## src/rtl/complex_fix_mul_pipe.sv

```systemverilog
// ---------------------------------------------------------------------------
// complex_fix_mul_pipe
//
// Pipelined, handshaked complex fixed-point multiplier computing
// out = x * y, or x * conj(y) when conj_y is set for that beat.
// Three register stages:
//   S1 - captured operands, with the imaginary part of y optionally negated
//   S2 - four full-precision partial products
//   S3 - combined, rounded and saturated result (the output register)
//
// Handshake: a beat moves on the input port when in_valid & in_ready, and on
// the output port when out_valid & out_ready. out_valid, out and out_sat are
// held stable while out_valid=1 and out_ready=0. in_ready does not depend on
// in_valid, and out_valid does not depend on out_ready.
//
// Ports:
//   clk, rst_n          clock (rising edge), asynchronous active-low reset
//   in_valid, in_ready  input handshake
//   x[0:1], y[0:1]      signed operands, [0]=real, [1]=imag
//   conj_y              per-beat: multiply by conj(y)
//   out_valid,out_ready output handshake
//   out[0:1]            signed result, [0]=real, [1]=imag
//   out_sat             current output beat clipped in either component
//   sat_sticky          OR of out_sat over consumed beats since reset/clear
//   sat_clear           synchronous clear of sat_sticky, wins over a set
// ---------------------------------------------------------------------------
module complex_fix_mul_pipe #(
   parameter int IN_BITS  = 16,
   parameter int IN_FRAC  = 14,
   parameter int OUT_BITS = 18,
   parameter int OUT_FRAC = 14,
   parameter int ROUND    = 1
) (
   input  logic                       clk,
   input  logic                       rst_n,
   input  logic                       in_valid,
   output logic                       in_ready,
   input  logic signed [IN_BITS-1:0]  x [0:1],
   input  logic signed [IN_BITS-1:0]  y [0:1],
   input  logic                       conj_y,
   output logic                       out_valid,
   input  logic                       out_ready,
   output logic signed [OUT_BITS-1:0] out [0:1],
   output logic                       out_sat,
   output logic                       sat_sticky,
   input  logic                       sat_clear
);

   // Product width, sum width, and the sum width with one bit of headroom
   // for the rounding increment.
   localparam int PW  = 2*IN_BITS + 1;
   localparam int SW  = 2*IN_BITS + 2;
   localparam int RW  = SW + 1;
   localparam int SH  = 2*IN_FRAC - OUT_FRAC;
   localparam int RSH = (SH > 0) ? SH - 1 : 0;

   localparam logic signed [RW-1:0] RND_INC =
      (ROUND != 0 && SH > 0) ? (RW'(1) << RSH) : '0;
   localparam logic signed [RW-1:0] OMAX =
      {{(RW-OUT_BITS+1){1'b0}}, {(OUT_BITS-1){1'b1}}};
   localparam logic signed [RW-1:0] OMIN = ~OMAX;

   // Global advance: every stage moves together unless the output is full
   // and not being consumed. Bubbles travel with the pipe.
   logic adv;
   logic v1, v2, v3;

   assign adv       = ~v3 | out_ready;
   assign in_ready  = adv;
   assign out_valid = v3;

   // ---------------- S1: operand capture ----------------
   logic signed [IN_BITS-1:0] s1_a, s1_b, s1_c;
   logic signed [IN_BITS:0]   s1_d;
   logic signed [IN_BITS:0]   d_ext, d_in;

   // One extra bit so that negating the most negative value cannot overflow.
   always_comb begin
      d_ext = {y[1][IN_BITS-1], y[1]};
      d_in  = conj_y ? -d_ext : d_ext;
   end

   always_ff @(posedge clk) begin
      if (adv) begin
         s1_a <= x[0];
         s1_b <= x[1];
         s1_c <= y[0];
         s1_d <= d_in;
      end
   end

   // ---------------- S2: partial products ----------------
   logic signed [PW-1:0] s2_ac, s2_bd, s2_bc, s2_ad;

   always_ff @(posedge clk) begin
      if (adv) begin
         s2_ac <= PW'(s1_a) * PW'(s1_c);
         s2_bd <= PW'(s1_b) * PW'(s1_d);
         s2_bc <= PW'(s1_b) * PW'(s1_c);
         s2_ad <= PW'(s1_a) * PW'(s1_d);
      end
   end

   // ---------------- S3: combine, round, saturate ----------------
   logic signed [SW-1:0]       sum_re, sum_im;
   logic signed [OUT_BITS-1:0] res_re, res_im;
   logic                       sat_re, sat_im;

   // Returns {clipped, value}. Right shift is arithmetic, so ROUND=0 floors.
   function automatic logic [OUT_BITS:0] round_sat(input logic signed [SW-1:0] v);
      logic signed [RW-1:0] t;
      t = RW'(v) + RND_INC;
      t = t >>> SH;
      if (t > OMAX)      round_sat = {1'b1, OMAX[OUT_BITS-1:0]};
      else if (t < OMIN) round_sat = {1'b1, OMIN[OUT_BITS-1:0]};
      else               round_sat = {1'b0, t[OUT_BITS-1:0]};
   endfunction

   always_comb begin
      sum_re = SW'(s2_ac) - SW'(s2_bd);
      sum_im = SW'(s2_ad) + SW'(s2_bc);
      {sat_re, res_re} = round_sat(sum_re);
      {sat_im, res_im} = round_sat(sum_im);
   end

   // Output data only updates when a real beat lands, so out keeps its last
   // value across bubbles.
   always_ff @(posedge clk or negedge rst_n) begin
      if (!rst_n) begin
         v1      <= 1'b0;
         v2      <= 1'b0;
         v3      <= 1'b0;
         out[0]  <= '0;
         out[1]  <= '0;
         out_sat <= 1'b0;
      end else if (adv) begin
         v1 <= in_valid;
         v2 <= v1;
         v3 <= v2;
         if (v2) begin
            out[0]  <= res_re;
            out[1]  <= res_im;
            out_sat <= sat_re | sat_im;
         end
      end
   end

   always_ff @(posedge clk or negedge rst_n) begin
      if (!rst_n)                             sat_sticky <= 1'b0;
      else if (sat_clear)                     sat_sticky <= 1'b0;
      else if (v3 && out_ready && out_sat)    sat_sticky <= 1'b1;
   end

endmodule

```

## config.mk

```make
export PLATFORM = asap7
export DESIGN_NAME = complex_fix_mul_pipe
export DESIGN_NICKNAME = d
export VERILOG_FILES = /design/src/rtl/complex_fix_mul_pipe.sv
export SDC_FILE = /design/constraint.sdc
export NUM_CORES = 2
export LEC_CHECK = 0
export BUFFER_PORTS_ARGS = -buffer_cell BUFx3_ASAP7_75t_R
export CORE_AREA = 1.2 1.2 36.8 40.6
export CORNER = BC
export DETAILED_ROUTE_END_ITERATION = 12
export DIE_AREA = 0 0 38 41.8
export PLACE_DENSITY = 0.84
export RECOVER_POWER = 100
export SLEW_MARGIN = 20
export SYNTH_ARGS = -nofsm -noshare
export SYNTH_HDL_FRONTEND = slang
export SYNTH_SLANG_ARGS = --single-unit
```

## constraint.sdc

```tcl
# times in ps, capacitances in fF
create_clock -name clk -period 1010 [get_ports clk]
set_clock_uncertainty 20 [all_clocks]
set_input_delay 202 -clock clk [delete_from_list [all_inputs] [get_ports clk]]
set_output_delay 202 -clock clk [all_outputs]
set_load 1 [all_outputs]
```

* Word level (Yosys, flattened, before mapping)
Cells that the tools add are included.
Word-level totals: register bits after elaboration 236, bits in latches 0, RAM bits 0, bits in read-only memories 0, input port bits 70, output and inout bits 40, logic and storage cells 42, memories 0
Operators by class: $add $sub $neg 5, multiply operators 4, divide/modulo/power cells 0, $lt $le $gt $ge 4, equal/unequal tests 0, shift operators 0, muxes and demuxes 7, bitwise operators 3, reductions and logical operators 4
Operator list (number):
- $mux W19 | 4
- $add A34 B15 Y35 const B | 2
- $mul A16 B17 Y33 | 2
- $mul A16 B16 Y32 | 2
- $gt A21 B18 Y1 const B | 2
- $lt A21 B18 Y1 const B | 2
- $add A33 B32 Y34 | 1
- $sub A32 B33 Y34 | 1
- $mux W17 | 1
- $neg A16 Y17 | 1
- $logic_and A1 B1 Y1 | 2
- $mux W1 | 2
- $or A1 B1 Y1 | 2
- $reduce_and A2 Y1 | 1
- $reduce_bool A2 Y1 | 1
- $not A1 Y1 | 1

* Longest topological paths before layout
word-level depth 6, gate-level depth with buffers 34, depth with buffers taken out 30

* Least setup slack after synthesis
OpenSTA, ideal clock, no wires.
path kind flip-flop to flip-flop, start point reg s1_b[1], end point reg s2_bd[32], library setup time 15.2 ps, arrival 775.1 ps, data required time 974.8 ps, path slack 199.8 ps, cell stages (with the launch flop) 33, path buffers 4, period minus slack after synthesis 810.2 ps, cell sequence DFFHQNx1 > BUFx2 > BUFx2 > BUFx2 > BUFx2 > NOR2x1 > FAx1 > INVx1 > XNOR2x2 > AND3x1 > NOR2x1 > FAx1 > INVx1 > FAx1 > INVx1 > FAx1 > INVx1 > FAx1 > INVx1 > FAx1 > MAJx2 > AOI211x1 > OA211x2 > AO221x1 > AO22x1 > AOI221x1 > OA222x2 > OR2x2 > OA211x2 > AO221x1 > OA211x2 > XNOR2x2 > AO21x1
Between the ends: word-level cells in the longest chain between the ends 1
Ends and longest elaborated chain:
- from (decl) | RTL line 73 | logic signed [IN_BITS-1:0] s1_a, s1_b, s1_c;
- from (signal assigned) | RTL line 86 | s1_b <= x[1];
- $mul A16 B17 Y33 | RTL line 98 | s2_bd <= PW'(s1_b) * PW'(s1_d);
- to (signal assigned) | RTL line 98
- to (decl) | RTL line 93 | logic signed [PW-1:0] s2_ac, s2_bd, s2_bc, s2_ad;
Every way passes these cells. A chain may end at the register's enable or synchronous reset.

* Final worst setup path
start point reg s1_d[3], end point reg s2_bd[32]
Between the ends: word-level cells in the longest chain between the ends 1
Ends and longest elaborated chain:
- from (decl) | RTL line 74 | logic signed [IN_BITS:0] s1_d;
- from (signal assigned) | RTL line 88 | s1_d <= d_in;
- $mul A16 B17 Y33 | RTL line 98
Every way passes these cells.

==> impl_metrics.py <==
metrics = {
    "drt": {
        "postRouteAntennaNets": 0,
        "wl_per_cell_um": 2.281,
        "dr.pass1.iters": 5,
        "drt-vias-per-instance": 7.239,
        "dr_total_vias": 51504,
        "remaining_drc_errors": 0,
        "routed_wl_um": 16230,
        "drt-initial-drc-count": 1285,
    },
    "finish": {
        "antennaDiodeCount": 0,
        "fillers": 6601,
        "area_growth_pct": 1.530,
        "design_area_um2": 774.1,
        "fin_cells": 7115,
        "nets": 7769,
        "layout-drive-gt1-share_pct": 26.56,
        "final_util_pct": 55.65,
    },
    "timing": {
        "fmax_mhz": 1166,
        "fin_tns_setup_ps": 0,
        "period_minus_slack_ps": 857.5,
        "slew_headroom_pct": -34.42,
        "rsz0062_at_grt": "no",
        "worstMarginPinSlew_ps": 430.1,
        "hold_viol_final": 0,
        "period_share_pct": 84.90,
        "drv_slew": 94,
        "setup_viol": 0,
    },
    "logic_synthesis": {
        "synth-main-ff-cell": "DFFHQNx1",
        "yosysTopAreaCellShare_pct": 25.65,
        "syn_area_um2": 762.4,
        "synthTopCellsByArea": "FAx1 26%, NOR2x1 14%, INVx1 9.6%",
        "ys_seq_area_share_pct": 9.496,
        "ys_async_sr_fraction_pct": 17.37,
        "synth.distinct_cells": 50,
        "ys_warn_count": 1,
        "ys_seq_elements": 236,
        "yosys.area.top_type": "FAx1",
        "syn_area_per_cell_um2": 0.1115,
        "synthCells": 6836,
    },
    "setup_path": {
        "path_common_cell": "FAx1",
        "crit_cells": 25,
        "cp_slowest_cell": "DFFHQNx1",
        "startpoint": "s1_d[3]$_DFFE_PP_",
        "cp_top_family": "adder cells",
        "cp_num_buf_inv": 4,
        "start_kind": "flip-flop",
        "cp_slowest_stage_delay_ps": 82,
        "worst-path-max-fanout": 21,
        "arrival_ps": 899,
        "required_ps": 1052,
        "endpoint": "s2_bd[32]$_DFFE_PP_",
        "reg2reg_to": "s2_bd[32]$_DFFE_PP_",
        "r2r_cells": 25,
        "crit_path_end_kind": "flip-flop",
        "r2r_setup_slack_ps": 153,
        "critical_path_class": "reg2reg",
        "r2r-start": "s1_d[3]$_DFFE_PP_",
    },
    "clock_network": {
        "cts_sinks": 236,
        "cts_setup_buffers": 0,
        "hold_buffers": 0,
        "clk_latency_ps": 74,
        "clockBufferDepth": 3,
        "root_buffer": "BUFx8",
        "numCtsBuffers": 17,
        "cts_tree": "built",
        "post_cts_resized": 0,
        "clk_pin_slew_ps": 14,
        "h-tree-depth": 1,
    },
    "global_route": {
        "grt_use_total_pct": 12.50,
        "grt_pass1_vias": 49911,
        "grt-ovfl-total": 0,
        "grt_max_degree": 97,
        "grt_first_pass_wirelength_um": 25870,
    },
    "placed_design": {
        "place_area_um2": 767.4,
        "numPortBuffers": 109,
        "place_congestion": 0.6270,
        "dp.cells": 7084,
        "place_hpwl_um": 13460,
    },
    "min_path": {
        "hold_depth": 1,
        "hold_path.class": "reg2reg",
    },
    "floorplanning": {
        "die_h_um": 41.80,
        "ioPinCount": 110,
        "die_area_mm2": 0.001588,
        "fp-row-count": 145,
        "core_area_mm2": 0.001391,
        "die_w_um": 38,
        "start_util_pct": 54.81,
    },
    "status": {
        "violations": "capacitance limit, slew limit",
        "run_status": "complete, but fails checks",
    },
    "job": {
        "drv_cap": 1,
    },
}
==> cell usage after synthesis (all sizes together) (145+ instances only) <==
| cell type | count |
|---|---|
| FA | 958 |
| BUF | 356 |
| DFFHQN | 195 |
| NAND2 | 163 |
| AND2 | 227 |
| NOR2 | 1192 |
| XOR2 | 277 |
| MAJ | 173 |
| AO21 | 220 |
| INV | 1679 |
| OR2 | 192 |
| XNOR2 | 420 |
| OR3 | 145 |
| OA21 | 169 |
==> flip-flops by register name, summed over array words and instances, names as in the netlist <==
register	flops
s2_bd	33
out	36
out_sat	1
s1_b	16
s1_a	16
v1	1
out_valid	1
s2_ac	32
s2_bc	32
v2	1
s1_d	17
sat_sticky	1
s1_c	16
s2_ad	33
==> routing by layer <==
layer  vias to the layer above  part of all wire, %  routed length, µm  GRT usage (%)
M7                           -                    0                  0              0
M6                           0                0.074                 12              0
M5                           6                  2.6                414          1.909
M4                         257                   16               2670          3.621
M3                        4117                   52               8398          26.62
M2                       29294                   29               4732          28.57
M1                       17830                    -                  -              -
==> final cells by class <==
| cell class | instances | area, µm² | share of cell area, % |
|---|---|---|---|
| multi-input cells | 4564 | 590.0 | 76.22 |
| inverters | 1679 | 73.44 | 9.487 |
| flip-flops and latches | 236 | 72.40 | 9.353 |
| repair buffers | 202 | 18.24 | 2.356 |
| well taps | 363 | 10.59 | 1.367 |
| clock buffers | 24 | 6.342 | 0.8193 |
| tie cells | 41 | 1.793 | 0.2317 |
| clock inverters | 6 | 1.312 | 0.1695 |
==> placed cells by master (no fill, tap or decap), drive strengths merged, types with 163 or more instances in the layout <==
cell and instances:
INV 1682, NOR2 1192, FA 958, XNOR2 420, XOR2 277, AND2 227, BUF 226, AO21 220
DFFHQN 195, OR2 192, MAJ 173, OA21 169, NAND2 163
==> worst min path at each step <==
stage | start | end | slack [ps]
finish | s2_bc[0]$_DFFE_PP_ | s2_bc[0]$_DFFE_PP_ | 15
detailed placement | s2_bd[0]$_DFFE_PP_ | s2_bd[0]$_DFFE_PP_ | 15
floorplan | s2_bd[0]$_DFFE_PP_ | s2_bd[0]$_DFFE_PP_ | 13
global placement | s2_bd[0]$_DFFE_PP_ | s2_bd[0]$_DFFE_PP_ | 14
CTS | s2_bd[0]$_DFFE_PP_ | s2_bd[0]$_DFFE_PP_ | 15
global route | s2_bd[0]$_DFFE_PP_ | s2_bd[0]$_DFFE_PP_ | 16
==> logic make-up after synthesis <==
| logic type | share of synthesized area [%] |
|---|---|
| and+or+nand+nor | 23.78 |
| AOI/OAI and AO/OA | 10.31 |
| DFF | 9.496 |
| other | 0.005737 |
| xor gates and xnor gates | 14.66 |
| buffers and inverters | 13.11 |
| adders and majority gates | 28.63 |
==> through the flow <==
step,hold WS (ps),setup WS (ps)
2_1_floorplan,13.45,199.8
3_3_place_gp,14.11,186.1
3_5_place_dp,14.83,171.8
4_1_cts,15.08,174.3
5_1_grt,16.03,128.6
6_report,14.96,152.5
Power is not shown: default switching activity piles up to over one toggle a cycle in this logic, so the estimate is an artifact.
